<file path="config.mk">
export PLATFORM = ihp-sg13g2
export DESIGN_NAME = ifu
export DESIGN_NICKNAME = d
export VERILOG_FILES = /design/src/rtl/riscv_pkg.sv /design/src/rtl/ifu_fifo.sv /design/src/rtl/ifu.sv
export SDC_FILE = /design/constraint.sdc
export NUM_CORES = 1
export LEC_CHECK = 0
export ABC_AREA = 1
export BUFFER_PORTS_ARGS = -buffer_cell sg13g2_buf_1
export CAP_MARGIN = 20
export CORE_MARGIN = 22
export CORE_UTILIZATION = 54
export CTS_CLUSTER_SIZE = 5
export DETAILED_ROUTE_END_ITERATION = 8
export HOLD_SLACK_MARGIN = 0.05
export PLACE_DENSITY_LB_ADDON = 0.12
export SKIP_LAST_GASP = 1
export SLEW_MARGIN = 20
export SYNTH_ARGS = -nofsm -noshare
export SYNTH_HDL_FRONTEND = slang
export SYNTH_SLANG_ARGS = --single-unit
export TNS_END_PERCENT = 1
</file>
<file path="constraint.sdc">
create_clock -name clk -period 4.2 [get_ports clk]
set_input_delay 1.26 -clock clk [delete_from_list [all_inputs] [get_ports clk]]
set_output_delay 1.26 -clock clk [all_outputs]
set_load 0.02 [all_outputs]
</file>
<file path="src/rtl/riscv_pkg.sv">
// Shared RV64 definitions for the fetch path.
//   XLEN / INSTR_SIZE : datapath widths
//   NOP_INSTR         : addi x0,x0,0, shown to idu when no instruction is valid
//   EBREAK_INSTR      : encoding idu uses to raise ebreak
//   ifu_state_e       : fetch FSM states
//   fetch_entry_t     : one buffered fetch result {pc, instr}
package riscv_pkg;

  localparam int XLEN       = 64;
  localparam int INSTR_SIZE = 32;

  localparam logic [INSTR_SIZE-1:0] NOP_INSTR    = 32'h0000_0013;
  localparam logic [INSTR_SIZE-1:0] EBREAK_INSTR = 32'h0010_0073;

  typedef enum logic [1:0] {
    RUN   = 2'd0,
    DRAIN = 2'd1,
    HALT  = 2'd2
  } ifu_state_e;

  typedef struct packed {
    logic [XLEN-1:0]       pc;
    logic [INSTR_SIZE-1:0] instr;
  } fetch_entry_t;

  function automatic logic [XLEN-1:0] word_align(input logic [XLEN-1:0] addr);
    return {addr[XLEN-1:2], 2'b00};
  endfunction

endpackage

</file>
<file path="src/rtl/ifu_fifo.sv">
// Synchronous instruction buffer between imem responses and idu.
//   clk, rst     : clock, asynchronous active-high reset
//   push_i/data_i: write one entry (caller guarantees not full)
//   pop_i        : drop the head entry (caller guarantees not empty)
//   flush_i      : empty the buffer; wins over push/pop
//   data_o       : head entry (registered storage, no bypass)
//   empty_o      : buffer empty
//   count_o      : number of valid entries
module ifu_fifo #(
  parameter int DEPTH = 2,
  parameter int WIDTH = 96,
  parameter int CW    = $clog2(DEPTH) + 1
) (
  input  logic             clk,
  input  logic             rst,
  input  logic             push_i,
  input  logic [WIDTH-1:0] data_i,
  input  logic             pop_i,
  input  logic             flush_i,
  output logic [WIDTH-1:0] data_o,
  output logic             empty_o,
  output logic [CW-1:0]    count_o
);

  localparam int AW = $clog2(DEPTH);

  logic [WIDTH-1:0] mem_q [DEPTH];
  logic [AW-1:0]    wr_ptr_q, rd_ptr_q;
  logic [CW-1:0]    count_q;

  always_ff @(posedge clk or posedge rst) begin
    if (rst) begin
      wr_ptr_q <= '0;
      rd_ptr_q <= '0;
      count_q  <= '0;
    end else if (flush_i) begin
      wr_ptr_q <= '0;
      rd_ptr_q <= '0;
      count_q  <= '0;
    end else begin
      if (push_i) wr_ptr_q <= wr_ptr_q + AW'(1);
      if (pop_i)  rd_ptr_q <= rd_ptr_q + AW'(1);
      count_q <= count_q + CW'(push_i) - CW'(pop_i);
    end
  end

  // Storage needs no reset: count_q alone decides what is valid.
  always_ff @(posedge clk) begin
    if (push_i && !flush_i) mem_q[wr_ptr_q] <= data_i;
  end

  assign data_o  = mem_q[rd_ptr_q];
  assign empty_o = (count_q == '0);
  assign count_o = count_q;

endmodule

</file>
<file path="src/rtl/ifu.sv">
// RV64 instruction fetch unit feeding idu.
//   clk, rst                       : clock, asynchronous active-high reset
//   imem_req_valid/ready/addr      : in-order word fetch requests
//   imem_rsp_valid/data            : in-order responses, no backpressure
//   instr_valid/ready, instr,
//   instr_pc                       : buffered instruction stream to idu
//   redirect_valid/pc              : exu control-flow redirect
//   ebreak                         : idu flags the presented instr as ebreak
//   halted                         : fetch permanently stopped until reset
//
// state | meaning
// RUN   | normal fetch, redirects honoured
// DRAIN | ebreak consumed; waiting for in-flight responses, all discarded
// HALT  | terminal until reset
module ifu
  import riscv_pkg::*;
#(
  parameter logic [63:0] RESET_PC   = 64'h8000_0000,
  parameter int          FIFO_DEPTH = 2
) (
  input  logic        clk,
  input  logic        rst,
  output logic        imem_req_valid,
  input  logic        imem_req_ready,
  output logic [63:0] imem_req_addr,
  input  logic        imem_rsp_valid,
  input  logic [31:0] imem_rsp_data,
  output logic        instr_valid,
  input  logic        instr_ready,
  output logic [31:0] instr,
  output logic [63:0] instr_pc,
  input  logic        redirect_valid,
  input  logic [63:0] redirect_pc,
  input  logic        ebreak,
  output logic        halted
);

  localparam int CW = $clog2(FIFO_DEPTH) + 1;
  localparam logic [CW:0] DEPTH_W = (CW+1)'(FIFO_DEPTH);

  ifu_state_e   state_q, state_d;
  logic [63:0]  fetch_pc_q, fetch_pc_d;
  logic [63:0]  rsp_pc_q, rsp_pc_d;
  logic [CW-1:0] outstanding_q, outstanding_d;
  logic [CW-1:0] drop_cnt_q, drop_cnt_d;

  logic          fifo_push, fifo_pop, fifo_flush, fifo_empty;
  logic [CW-1:0] fifo_count;
  fetch_entry_t  push_entry, head_entry;
  logic [CW:0]   inflight;
  logic          req_fire, pop_fire;

  assign push_entry = '{pc: rsp_pc_q, instr: imem_rsp_data};

  ifu_fifo #(
    .DEPTH (FIFO_DEPTH),
    .WIDTH ($bits(fetch_entry_t)),
    .CW    (CW)
  ) u_fifo (
    .clk     (clk),
    .rst     (rst),
    .push_i  (fifo_push),
    .data_i  (push_entry),
    .pop_i   (fifo_pop),
    .flush_i (fifo_flush),
    .data_o  (head_entry),
    .empty_o (fifo_empty),
    .count_o (fifo_count)
  );

  // Credits cover both buffered entries and requests still in flight, so a
  // kept response always has a free slot.
  assign inflight = {1'b0, fifo_count} + {1'b0, outstanding_q};

  assign instr_valid   = (state_q == RUN) && !fifo_empty;
  assign instr         = instr_valid ? head_entry.instr : NOP_INSTR;
  assign instr_pc      = fifo_empty ? rsp_pc_q : head_entry.pc;
  assign imem_req_addr = fetch_pc_q;

  always_ff @(posedge clk or posedge rst) begin
    if (rst) begin
      state_q       <= RUN;
      fetch_pc_q    <= RESET_PC;
      rsp_pc_q      <= RESET_PC;
      outstanding_q <= '0;
      drop_cnt_q    <= '0;
    end else begin
      state_q       <= state_d;
      fetch_pc_q    <= fetch_pc_d;
      rsp_pc_q      <= rsp_pc_d;
      outstanding_q <= outstanding_d;
      drop_cnt_q    <= drop_cnt_d;
    end
  end

  always_comb begin
    state_d        = state_q;
    fetch_pc_d     = fetch_pc_q;
    rsp_pc_d       = rsp_pc_q;
    outstanding_d  = outstanding_q;
    drop_cnt_d     = drop_cnt_q;
    imem_req_valid = 1'b0;
    fifo_push      = 1'b0;
    fifo_pop       = 1'b0;
    fifo_flush     = 1'b0;
    halted         = 1'b0;
    req_fire       = 1'b0;
    pop_fire       = 1'b0;

    case (state_q)
      RUN: begin
        if (redirect_valid) begin
          // Everything requested so far belongs to the old path; a response
          // arriving this cycle is thrown away here, the rest via drop_cnt.
          fifo_flush    = 1'b1;
          fetch_pc_d    = word_align(redirect_pc);
          rsp_pc_d      = word_align(redirect_pc);
          outstanding_d = outstanding_q - CW'(imem_rsp_valid);
          drop_cnt_d    = outstanding_q - CW'(imem_rsp_valid);
        end else begin
          imem_req_valid = !rst && (inflight < DEPTH_W);
          req_fire       = imem_req_valid && imem_req_ready;
          pop_fire       = instr_valid && instr_ready;
          if (req_fire) fetch_pc_d = fetch_pc_q + 64'd4;
          outstanding_d = outstanding_q + CW'(req_fire) - CW'(imem_rsp_valid);

          if (imem_rsp_valid) begin
            if (drop_cnt_q != '0) begin
              drop_cnt_d = drop_cnt_q - CW'(1);
            end else if (!(pop_fire && ebreak)) begin
              fifo_push = 1'b1;
              rsp_pc_d  = rsp_pc_q + 64'd4;
            end
          end

          if (pop_fire) begin
            if (ebreak) begin
              fifo_flush = 1'b1;
              state_d    = DRAIN;
            end else begin
              fifo_pop = 1'b1;
            end
          end
        end
      end

      DRAIN: begin
        outstanding_d = outstanding_q - CW'(imem_rsp_valid);
        if (outstanding_d == '0) state_d = HALT;
      end

      HALT: begin
        halted = 1'b1;
      end

      default: begin
        state_d = HALT;
      end
    endcase
  end

  always_ff @(posedge clk) begin
    if (!rst) begin
      assert (!(imem_rsp_valid && (outstanding_q == '0)));
      assert (outstanding_q <= DEPTH_W[CW-1:0]);
    end
  end

endmodule

</file>
Word-level counts from Yosys, hierarchy flattened
Memories as Yosys holds them, arrays and structs flattened.
Cells that the tools add are included.
- register bits after elaboration: 138
- latch bits: 0
- bits in writable memories: 192
- memory bits (read-only): 0
- bits of input ports: 103
- output and inout bits: 163
- word-level logic and storage cells: 94
- memories: 1
- memory list (name ; depth ; bits a word ; rd ports ; clocked after Yosys merged registers in ; wr ports ; RTL line ; source):
    u_fifo.mem_q ; 2 ; 96 ; 1 ; 0 ; 1 ; ifu_fifo.sv:27 ; logic [WIDTH-1:0] mem_q [DEPTH];
- $add $sub $neg: 11
- $mul: 0
- div/mod/pow operators: 0
- order comparisons: 1
- eq/ne operators: 8
- shift operators: 0
- muxes and demuxes: 41
- bitwise operators: 1
- reductions and logical operators: 23
- operator list (kind ; count):
    64-bit 2-to-1 mux ; 7
    64-bit by 3-bit adder with 64-bit output (second input constant) ; 2
    32-bit 2-to-1 mux ; 1
    1-bit 2-to-1 mux ; 22
    2-bit 2-to-1 mux ; 9
    2-bit nonzero test ; 7
    2-bit inequality test (second input constant) ; 5
    1-bit logical AND ; 6
    2-bit logical NOT ; 3
    2-bit case mux with 3 select lines ; 1
    2-bit by 1-bit subtractor with 2-bit output ; 3
    5-bit AND reduction ; 1
    2-bit by 1-bit adder with 2-bit output ; 2
    2-bit case mux with 2 select lines ; 1
    4-bit AND reduction ; 1
    2-bit by 2-bit adder with 3-bit output ; 1
    1-bit logical NOT ; 3
    3-bit by 2-bit < comparator with 1-bit output (second input constant) ; 1
    3-bit AND reduction ; 1
    1-bit adder (second input constant) ; 2
    2-bit by 1-bit equality test with 1-bit output (second input constant) ; 1
    2-bit equality test (second input constant) ; 1
    2-bit by 1-bit inequality test with 1-bit output (second input constant) ; 1
    2-bit AND reduction ; 1
    2 further kinds ; 2

Logic depth before layout (Yosys ltp)
Gate-level depths: netlist of run 1.
- word-level depth: 13
- mapped depth: 26

Modules after synthesis
Synthesis of run 1 repeated with hierarchy kept, for this count alone.
- cells, all modules: 2189
- area, all modules: 32807.5 um^2
- modules (own cells, without submodules) (module ; instances ; cells each ; area each (um^2)):
    ifu ; 1 ; 1333 ; 16416.2
    ifu_fifo ; 1 ; 856 ; 16391.3

Least setup slack after synthesis of run 1
Ideal clock, no wire load.
- kind: input port to output port
- from: input redirect_valid
- to: output imem_req_valid
- arrival: 1.783 ns
- data required time: 2.940 ns
- path slack: 1.157 ns
- stages on the path: 5
- cells stage by stage: buf_1 inv_1 buf_1 nand2_1 nor2_1
- cells in the longest elaborated chain, start to end: 2
- ends and longest elaborated chain (item ; RTL line ; source):
    start, declared ; ifu.sv:32 ; input logic redirect_valid,
    1-bit 2-to-1 mux ; ifu.sv:112 ; if (redirect_valid) begin
    1-bit 2-to-1 mux ; ifu.sv:110 ; case (state_q)
    end, declared ; ifu.sv:23 ; output logic imem_req_valid,
Every way passes these cells.

Worst setup path after layout of run 1
- from: register rsp_pc_q[2]
- to: register rsp_pc_q[58]
- cells in the longest elaborated chain, start to end: 5
- ends and longest elaborated chain (item ; RTL line ; source):
    start, declared ; ifu.sv:43 ; logic [63:0] rsp_pc_q, rsp_pc_d;
    start signal, assigned ; ifu.sv:90 ; rsp_pc_q <= rsp_pc_d;
    64-bit by 3-bit adder with 64-bit output ; ifu.sv:132 ; rsp_pc_d = rsp_pc_q + 64'd4;
    64-bit 2-to-1 mux ; ifu.sv:130 ; end else if (!(pop_fire && ebreak)) begin
    64-bit 2-to-1 mux ; ifu.sv:128 ; if (drop_cnt_q != '0) begin
    64-bit 2-to-1 mux ; ifu.sv:127 ; if (imem_rsp_valid) begin
    64-bit 2-to-1 mux ; ifu.sv:112 ;
Every way passes these cells. The select of a mux whose other input is x is not followed.
A chain may end at the register's enable or synchronous reset.

==> results_dict.tcl, run 1 <==
set metrics [dict create \
    fin_ws_ns 0.758 \
    cts_root_buf "buf_8" \
    ioPinCount 266 \
    initial_core_util 0.543 \
    path_max_fanout 5 \
    fin_nets 2839 \
    max_freq_mhz 291 \
    die_area_sq_um 80100 \
    dp_hpwl_um 56500 \
    powerDensity_nw_per_um2 237 \
    syn_to_final_growth_pct 26.2 \
    setup_viol 0 \
    final.setup_skew_ns 0.0102 \
    min_period_over_period 0.820 \
    syn-instance-count 2145 \
    gr-total-overflow 0 \
    final_cell_mix "nand2_1 (483), buf_1 (474), dfrbpq_1 (322)" \
    synth_area_sq_um 30800 \
    hold_class "reg2reg" \
    die_y_um 283 \
    drc_errors 0 \
    cts_setup_buffers 0 \
    portBuffers 259 \
    die_w_um 283 \
    final_cells 2750 \
    report.final.slew_viol_count 0 \
    hold_violations 0 \
    clk_latency_ns 0.40 \
    worstPathArrival_ns 3.70 \
    std_cell_rows 63 \
    finalWeightedCongestion 0.569 \
    wirelength_metal2_um 37600 \
    total_power_mw 9.22 \
    clk_pin_slew_ns 0.02 \
    ys_seq_area_frac 0.511 \
    cts_made_buffers 82 \
    cap_violations 0 \
    wl_um 72100 \
    grt_pass1_vias 16175 \
    vias 16761 \
    wire_per_inst_um 26.2 \
    yosysWarnings 1 \
    slew_headroom 0.773 \
    grt_max_degree 17 \
    wl_metal4_um 3230 \
    tns_ns 0 \
    violations "fanout limit" \
    antenna-diode-count 0 \
    h-tree-depth 4 \
    dp_cells 2652 \
    cp.required_ns 4.46 \
    leakage_nw 1360 \
    cts_hold_buffers 0 \
    hold_slack_ns 0.284 \
    avgSynthCellArea_sq_um 14.4 \
    antenna_found_initial 0 \
    drive_gt1_frac 0.0505 \
    core-area_sq_um 56800 \
    post_cts_resized 0 \
    drt-initial-drc-count 1041 \
    outcome "finished with violations" \
    period_needed_ns 3.44 \
    tap-cell-count 0 \
    rsz0062_at_grt "no" \
    cts_tree "done" \
    pre_cts_slack_ns 0.836 \
    grt.total_usage 0.116 \
    final_common_cell "nand2_1" \
    worst_pin_slew_ns 0.570 \
    crit_type "reg2reg" \
    via_per_inst 6.09 \
    clockBufferDepth 3 \
    postRouteAntennaNets 0 \
    ys_ff_latch 322 \
    grt_pass1_wl_um 111000 \
    start_kind "flip-flop" \
    fanout_violations 1 \
    cp-end-kind "flip-flop" \
    synth_cell_types 31 \
    drt-pass1-iter-count 7 \
    cts_sinks 322 \
    vdd_drop_max_v 0.00908 \
    route.metal3.wl_um 31400 \
]
-- where the power goes --
part	internal [mW]	switching (mW)
clock network	3.34	1.23
logic	0.125	0.319
registers	4.18	0.0331
-- cell usage after synthesis (all sizes together) --
cell type  count  area share
nor2b          6      0.0019
tiehi          1     0.00024
a21o           3      0.0012
nor2          74       0.018
nor4          12      0.0042
nor3          32       0.011
a22oi        171       0.060
dfrbpq       322        0.51
nand4         18      0.0064
and3           3      0.0012
buf          164       0.039
nand3b         9      0.0037
nand2        494        0.12
and2           5      0.0015
tielo          1     0.00024
nand2b        13      0.0044
nand3        100       0.029
o21ai        247       0.073
inv          226       0.040
a21oi        227       0.067
xnor2         16      0.0075
or2            1     0.00029
-- per-layer routing --
| metal | global-route usage | up-vias | share of wire |
|---|---|---|---|
| Metal5 | 0 | - | 0.000055 |
| Metal4 | 0.00171 | 4 | 0.045 |
| Metal3 | 0.178 | 526 | 0.43 |
| Metal2 | 0.297 | 7745 | 0.52 |
| Metal1 | - | 8486 | - |
-- state kept, by name, summed over array words and instances (netlist names) --
signal,flops
u_fifo.wr_ptr_q,1
drop_cnt_q,2
outstanding_q,2
u_fifo.rd_ptr_q,1
u_fifo.count_o,2
rsp_pc_q,62
state_q,2
u_fifo.mem_q,188
imem_req_addr,62
-- cell type report --
type,instances,area (sq um)
inverters,226,1230
tie cells,192,1390
clock buffers,98,4400
fillers,2814,17900
flip-flops and latches,322,15800
multi-input cells,1431,12600
repair buffers,481,3510
-- per-stage QoR --
step | utilization | area, sq um
4_1_cts | 0.685 | 38900
5_1_grt | 0.685 | 38900
3_5_place_dp | 0.608 | 34500
2_1_floorplan | - | 32200
6_report | 0.685 | 38900
3_3_place_gp | 0.608 | 34500
-- cell families after synthesis --
logic type	Yosys count	synth area share
other cells	2	0.000471
simple gates	767	0.200
flops	322	0.511
compound gates	648	0.201
xor+xnor	16	0.00753
buf+inv	390	0.0794
-- final timing paths --
check / start / endpoint / slack [ns] / depth (start not counted)
setup / recovery: rsp_pc_q[2]$_DFFE_PP0P_ / rsp_pc_q[58]$_DFFE_PP0P_ / 0.76 / 17
hold / removal: u_fifo.mem_q[0][86]$_DFFE_PP_ / u_fifo.mem_q[0][86]$_DFFE_PP_ / 0.28 / 2
setup reg to reg: rsp_pc_q[2]$_DFFE_PP0P_ / rsp_pc_q[58]$_DFFE_PP0P_ / 0.76 / 17
hold reg to reg: u_fifo.mem_q[0][86]$_DFFE_PP_ / u_fifo.mem_q[0][86]$_DFFE_PP_ / 0.28 / 2
max in group asynchronous: rst / imem_req_addr[33]$_DFFE_PP0P_ / 2.06 / 5
min in group asynchronous: rst / u_fifo.rd_ptr_q$_DFFE_PP0P_ / 1.26 / 2
-- critical path, stage by stage, from the launching register on --
cell and delay [ns]:
dfrbpq_1 0.20, nand2_1 0.13, nor3_1 0.20, nand4_1 0.26, nor3_2 0.18, nand4_1 0.24
nor3_1 0.18, nand4_1 0.15, buf_1 0.17, nor3_2 0.19, nand4_1 0.32, nor3_2 0.26
nand4_1 0.31, nor3_2 0.19, nand2_1 0.09, nand2_1 0.05, nand3_1 0.09, a22oi_1 0.09
Note: power is estimated with default switching activity, not from simulation.
==> run 2: changes to the inputs <==
--- a/config.mk
+++ b/config.mk
@@ -9,7 +9,7 @@
 export BUFFER_PORTS_ARGS = -buffer_cell sg13g2_buf_1
 export CAP_MARGIN = 20
 export CORE_MARGIN = 22
-export CORE_UTILIZATION = 54
+export CORE_UTILIZATION = 52
 export CTS_CLUSTER_SIZE = 5
 export DETAILED_ROUTE_END_ITERATION = 8
 export HOLD_SLACK_MARGIN = 0.05
==> constraint.sdc (replaced) <==
create_clock -name clk -period 3.1 [get_ports clk]
set_input_delay 0.93 -clock clk [delete_from_list [all_inputs] [get_ports clk]]
set_output_delay 0.93 -clock clk [all_outputs]
set_load 0.02 [all_outputs]
==> run 2 against run 1 <==
Largest cell class unchanged. Critical path type unchanged. Critical path depth grew 8. Design area grew 1.1%. Final cell count grew 1.6%. Clock-buffer cell count is the same. Die area grew 3.2%. Fmax grew 16%. Via count grew 0.53%. Clock power grew 36%. Hold slack gained 0.00063 ns. The run still ends with fanout limit unresolved. First-iteration DRC count shrank 12%. Wire length grew 1.7%.
==> results_dict.tcl, run 2 (synthesis results as in run 1) <==
set metrics [dict create \
    outcome "finished with violations" \
    violations "fanout limit" \
    r2r-start "imem_req_addr[2]$_DFFE_PP0P_" \
    hold_path.startpoint "u_fifo.mem_q[1][15]$_DFFE_PP_" \
    final_cell_mix "buf_1 (499), nand2_1 (482), dfrbpq_1 (320)" \
    tns_ns 0 \
    start_kind "flip-flop" \
    slew_headroom 0.848 \
    max_freq_mhz 337 \
    timing.reg2reg.setup_slack_ns 0.13 \
    antenna_found_initial 0 \
    hold_slack_ns 0.285 \
    die_w_um 288 \
    die_y_um 288 \
    leakage_nw 1460 \
    portBuffers 259 \
    cts_tree "done" \
    cap_violations 0 \
    min_path_cells 2 \
    cts_made_buffers 82 \
    setup_viol 0 \
    drt-pass1-iter-count 5 \
    grt_pass1_wl_um 111000 \
    wire_per_inst_um 26.3 \
    path_max_fanout 5 \
    vdd_drop_max_v 0.0164 \
    antenna-diode-count 0 \
    via_per_inst 6.03 \
    grt.total_usage 0.114 \
    clk_latency_ns 0.40 \
    drt-initial-drc-count 918 \
    tap-cell-count 0 \
    final.setup_skew_ns 0.00916 \
    worst_pin_slew_ns 0.381 \
    cp-end-kind "flip-flop" \
    cp.required_ns 3.36 \
    largest_reg_flops 188 \
    postRouteAntennaNets 0 \
    hold_violations 0 \
    std_cell_rows 64 \
    wl_um 73400 \
    worstPathArrival_ns 3.23 \
    core-area_sq_um 58900 \
    die_area_sq_um 82700 \
    final_common_cell "buf_1" \
    fin_util 0.669 \
    top_register "u_fifo.mem_q" \
    period_needed_ns 2.97 \
    rr_worst_depth 25 \
    total_power_mw 12.5 \
    dp_hpwl_um 57100 \
    fin_nets 2883 \
    cts_root_buf "buf_8" \
    hold_class "reg2reg" \
    initial_core_util 0.524 \
    rsz0062_at_grt "yes" \
    finalWeightedCongestion 0.534 \
    crit_type "reg2reg" \
    holdPathEnd "u_fifo.mem_q[1][15]$_DFFE_PP_" \
    gr-total-overflow 0 \
    h-tree-depth 4 \
    min_period_over_period 0.957 \
    worstReg2RegEnd "imem_req_addr[59]$_DFFE_PP0P_" \
    clk_pin_slew_ns 0.02 \
    vias 16849 \
    syn_to_final_growth_pct 27.6 \
    clockBufferDepth 3 \
    grt_pass1_vias 16537 \
    powerDensity_nw_per_um2 318 \
    fanout_violations 1 \
    grt_max_degree 17 \
    cts_sinks 322 \
    drive_gt1_frac 0.0594 \
    ioPinCount 266 \
    drc_errors 0 \
    report.final.slew_viol_count 0 \
]
==> run 2: layout make-up <==
cell class / count / area [sq um]
Clock buffer: 98 / 4400
Fill cell: 2973 / 19500
Inverter: 226 / 1240
Multi-Input combinational cell: 1431 / 12600
Sequential cell: 322 / 15800
Tie cell: 192 / 1390
Timing Repair Buffer: 525 / 3910
==> run 2: how the worst max path moves through the flow <==
stage | slack, ns | startpoint | depth (start not counted) | endpoint
2_1_floorplan | 0.53 | imem_req_addr[2]$_DFFE_PP0P_ | 26 | imem_req_addr[62]$_DFFE_PP0P_
3_3_place_gp | 0.10 | rsp_pc_q[2]$_DFFE_PP0P_ | 17 | rsp_pc_q[59]$_DFFE_PP0P_
3_5_place_dp | 0.03 | rsp_pc_q[2]$_DFFE_PP0P_ | 17 | rsp_pc_q[63]$_DFFE_PP0P_
4_1_cts | 0.01 | rsp_pc_q[2]$_DFFE_PP0P_ | 18 | rsp_pc_q[63]$_DFFE_PP0P_
5_1_grt | -0.11 | imem_req_addr[2]$_DFFE_PP0P_ | 25 | imem_req_addr[59]$_DFFE_PP0P_
6_report | 0.13 | imem_req_addr[2]$_DFFE_PP0P_ | 25 | imem_req_addr[59]$_DFFE_PP0P_
==> run 2: metal layers <==
metal   up-vias  wire (um)  GRT usage
Metal1     8564          -          -
Metal5        -          2          0
Metal4        2       2240          0
Metal2     7829      38400      0.283
Metal3      454      32700      0.183
==> run 2: timing repair <==
| action | 4_1_cts | 5_1_grt |
|---|---|---|
| endpoints found under the hold margin | 0 | 0 |
| endpoints found under the setup margin | 2 | 34 |
| resized for setup | 0 | 7 |
| setup buffers | 1 | 28 |
| pin swaps | 1 | 19 |
| hold buffers | 0 | 0 |
==> run 2: worst max-delay path: stages, from the launching register on <==
cell and delay (ns):
dfrbpq_2 0.20, nand2_2 0.08, nor2_2 0.10, nand2_2 0.07
nor2_2 0.10, nand4_1 0.18, nor2_2 0.11, nand2_2 0.08
nor3_2 0.14, nand4_1 0.18, nor2b_2 0.09, nand2_2 0.11
nor2_2 0.11, nand2_2 0.09, nor2_2 0.12, nand3_1 0.17
nor2_2 0.12, nand2_2 0.07, nor2_2 0.10, nand2_2 0.11
nor3_2 0.14, buf_8 0.11, inv_2 0.03, nand2_1 0.04
nand3_1 0.09, a22oi_1 0.09
==> run 2: per-stage QoR <==
step | worst slack (ns) | cell area (sq um) | cells
floorplan | 0.527 | 32200 | 2335
global placement | 0.101 | 34700 | 2667
detailed placement | 0.0334 | 34700 | 2667
CTS | 0.0108 | 39100 | 2766
global route | -0.106 | 39400 | 2794
finish | 0.133 | 39400 | 2794
==> run 2: where the power goes <==
part	total, mW	switching, mW	internal [mW]
combinational	0.608	0.436	0.171
clock	6.20	1.68	4.52
sequential	5.71	0.0475	5.66
total	12.5	2.16	10.4
==> run 3: changes to the inputs <==
--- a/config.mk
+++ b/config.mk
@@ -13,7 +13,7 @@
 export CTS_CLUSTER_SIZE = 5
 export DETAILED_ROUTE_END_ITERATION = 8
 export HOLD_SLACK_MARGIN = 0.05
-export PLACE_DENSITY_LB_ADDON = 0.12
+export PLACE_DENSITY = 0.78
 export SKIP_LAST_GASP = 1
 export SLEW_MARGIN = 20
 export SYNTH_ARGS = -nofsm -noshare
==> constraint.sdc (replaced) <==
create_clock -name clk -period 3.1 [get_ports clk]
set_input_delay 0.93 -clock clk [delete_from_list [all_inputs] [get_ports clk]]
set_output_delay 0.93 -clock clk [all_outputs]
set_load 0.01 [all_outputs]
==> run 3 against run 2 <==
Critical path type unchanged. The run ends with fanout limit, setup timing unresolved. Largest power group unchanged. Die area stayed put. Design area increased by 0.90%. Setup slack worse by 0.22 ns. Wire length grew 4.5%. Via count rose by 4.3%. Fmax decreased by 7.0%. Largest cell class unchanged.
==> results_dict.tcl, run 3 (synthesis results as in run 1) <==
set metrics [dict create \
    h-tree-depth 4 \
    clk_pin_slew_ns 0.02 \
    largest_reg_flops 188 \
    drc_errors 0 \
    die_area_sq_um 82700 \
    min_period_over_period 1.03 \
    antenna-diode-count 0 \
    clk_latency_ns 0.40 \
    cpMostUsedCell "buf_1" \
    clockBufferDepth 3 \
    worst_pin_slew_ns 0.390 \
    postRouteAntennaNets 0 \
    start_kind "flip-flop" \
    fanout_violations 1 \
    p_int_mw 10.4 \
    slowest_delay_ns 0.21 \
    drt-pass1-iter-count 7 \
    gr-total-overflow 0 \
    initial_core_util 0.524 \
    p_clk_frac 0.497 \
    slew_headroom 0.844 \
    fin_nets 2928 \
    finalWeightedCongestion 0.531 \
    switching_power_mw 2.12 \
    place_area_sq_um 34700 \
    max_freq_mhz 313 \
    die_w_um 288 \
    cp.required_ns 3.36 \
    grt.total_usage 0.117 \
    final_cell_mix "buf_1 (549), nand2_1 (483), dfrbpq_1 (320)" \
    syn_to_final_growth_pct 28.8 \
    portBuffers 259 \
    final_common_cell "buf_1" \
    powerDensity_nw_per_um2 314 \
    drive_gt1_frac 0.0567 \
    grt_pass1_wl_um 115000 \
    cts_sinks 322 \
    vdd_drop_max_v 0.00576 \
    comb_power_share 0.046 \
    core-area_sq_um 58900 \
    wl_um 76700 \
    wire_per_inst_um 27.0 \
    cap_violations 0 \
    crit_type "reg2reg" \
    tap-cell-count 0 \
    drt-initial-drc-count 1190 \
    final.setup_skew_ns 0.00821 \
    hold_violations 0 \
    cts_tree "done" \
    top_register "u_fifo.mem_q" \
    fin_ws_ns -0.0917 \
    cp-end-kind "flip-flop" \
    critPathSlowestCell "dfrbpq_2" \
    vias 17568 \
    period_needed_ns 3.19 \
    report.final.slew_viol_count 0 \
    leakage_nw 1470 \
    die_y_um 288 \
    path_max_fanout 4 \
    final_area_sq_um 39700 \
    std_cell_rows 64 \
    cts_made_buffers 82 \
    antenna_found_initial 0 \
    violations "fanout limit, setup timing" \
    via_per_inst 6.19 \
    grt_pass1_vias 16624 \
    swShare 0.170 \
    worstPathArrival_ns 3.45 \
    outcome "finished with violations" \
    fin_util 0.675 \
    dp_hpwl_um 58300 \
    cts_root_buf "buf_8" \
    p_seq_frac 0.457 \
    ioPinCount 266 \
    rsz0062_at_grt "yes" \
    setup_viol 7 \
    grt_max_degree 17 \
    hold_class "reg2reg" \
]
==> run 3: cell count changes in the layout (fill, tap and decap cells not counted), sizes merged <==
cell  before  now
buf      623  668
==> run 3: power groups by stage <==
stage / combinational (mW) / sequential [mW] / clock (mW)
after floorplan: 0.328 / 5.74 / 0
after global placement: 0.546 / 5.74 / 0
after detailed placement: 0.559 / 5.74 / 0
after CTS: 0.565 / 5.70 / 6.21
after global routing: 0.639 / 5.71 / 6.39
final: 0.572 / 5.70 / 6.19
==> run 3: per-stage QoR <==
step	cells	worst slack [ns]	power, mW	hold slack, ns	TNS (ns)
global placement	2671	-0.0422	6.28	0.277	-0.0832
floorplan	2335	0.576	6.06	0.268	0
finish	2839	-0.0917	12.5	0.287	-0.227
CTS	2771	-0.0661	12.5	0.289	-0.294
detailed placement	2671	-0.0997	6.30	0.282	-0.409
global route	2839	-0.252	12.7	0.298	-2.83
==> run 3: area by class of cell <==
class,instances,area [sq um]
clock buffer,98,4400
fill,2790,19200
inverter,226,1240
multi-input combinational,1431,12600
sequential,322,15800
tie,192,1390
timing repair buffer,570,4270
==> run 3: final timing paths <==
check	to	cells after the start	slack (ns)	from
setup / recovery	imem_req_addr[4]$_DFFE_PP0P_	39	-0.09	imem_req_addr[2]$_DFFE_PP0P_
hold / removal	u_fifo.mem_q[0][65]$_DFFE_PP_	2	0.29	u_fifo.mem_q[0][65]$_DFFE_PP_
setup reg to reg	imem_req_addr[4]$_DFFE_PP0P_	39	-0.09	imem_req_addr[2]$_DFFE_PP0P_
hold reg to reg	u_fifo.mem_q[0][65]$_DFFE_PP_	2	0.29	u_fifo.mem_q[0][65]$_DFFE_PP_
max in group asynchronous	imem_req_addr[47]$_DFFE_PP0P_	5	1.45	rst
min in group asynchronous	rsp_pc_q[56]$_DFFE_PP0P_	3	1.09	rst
==> run 3: critical path, delay by kind of cell, from the launching register on <==
| family | cells | cell delay [ns] |
|---|---|---|
| simple gates | 1 | 0.09 |
| compound gates | 3 | 0.28 |
| flops | 1 | 0.21 |
| buf+inv | 35 | 2.47 |
==> run 3: layer usage <==
layer | GRT usage | vias to the layer above | wire (um) | share of wire
Metal1 | - | 8660 | - | -
Metal3 | 0.176 | 729 | 32000 | 0.42
Metal5 | 0 | - | 71 | 0.00093
Metal2 | 0.301 | 8161 | 39700 | 0.52
Metal4 | 0.00576 | 18 | 4860 | 0.063
==> run 3: timing repair <==
item,CTS,global route
setup buffers,2,68
gates resized for setup,0,7
endpoints found under the setup margin,9,41
endpoints found under the hold margin,0,0
gates cloned,0,0
hold buffers,0,0
pin swaps,1,19
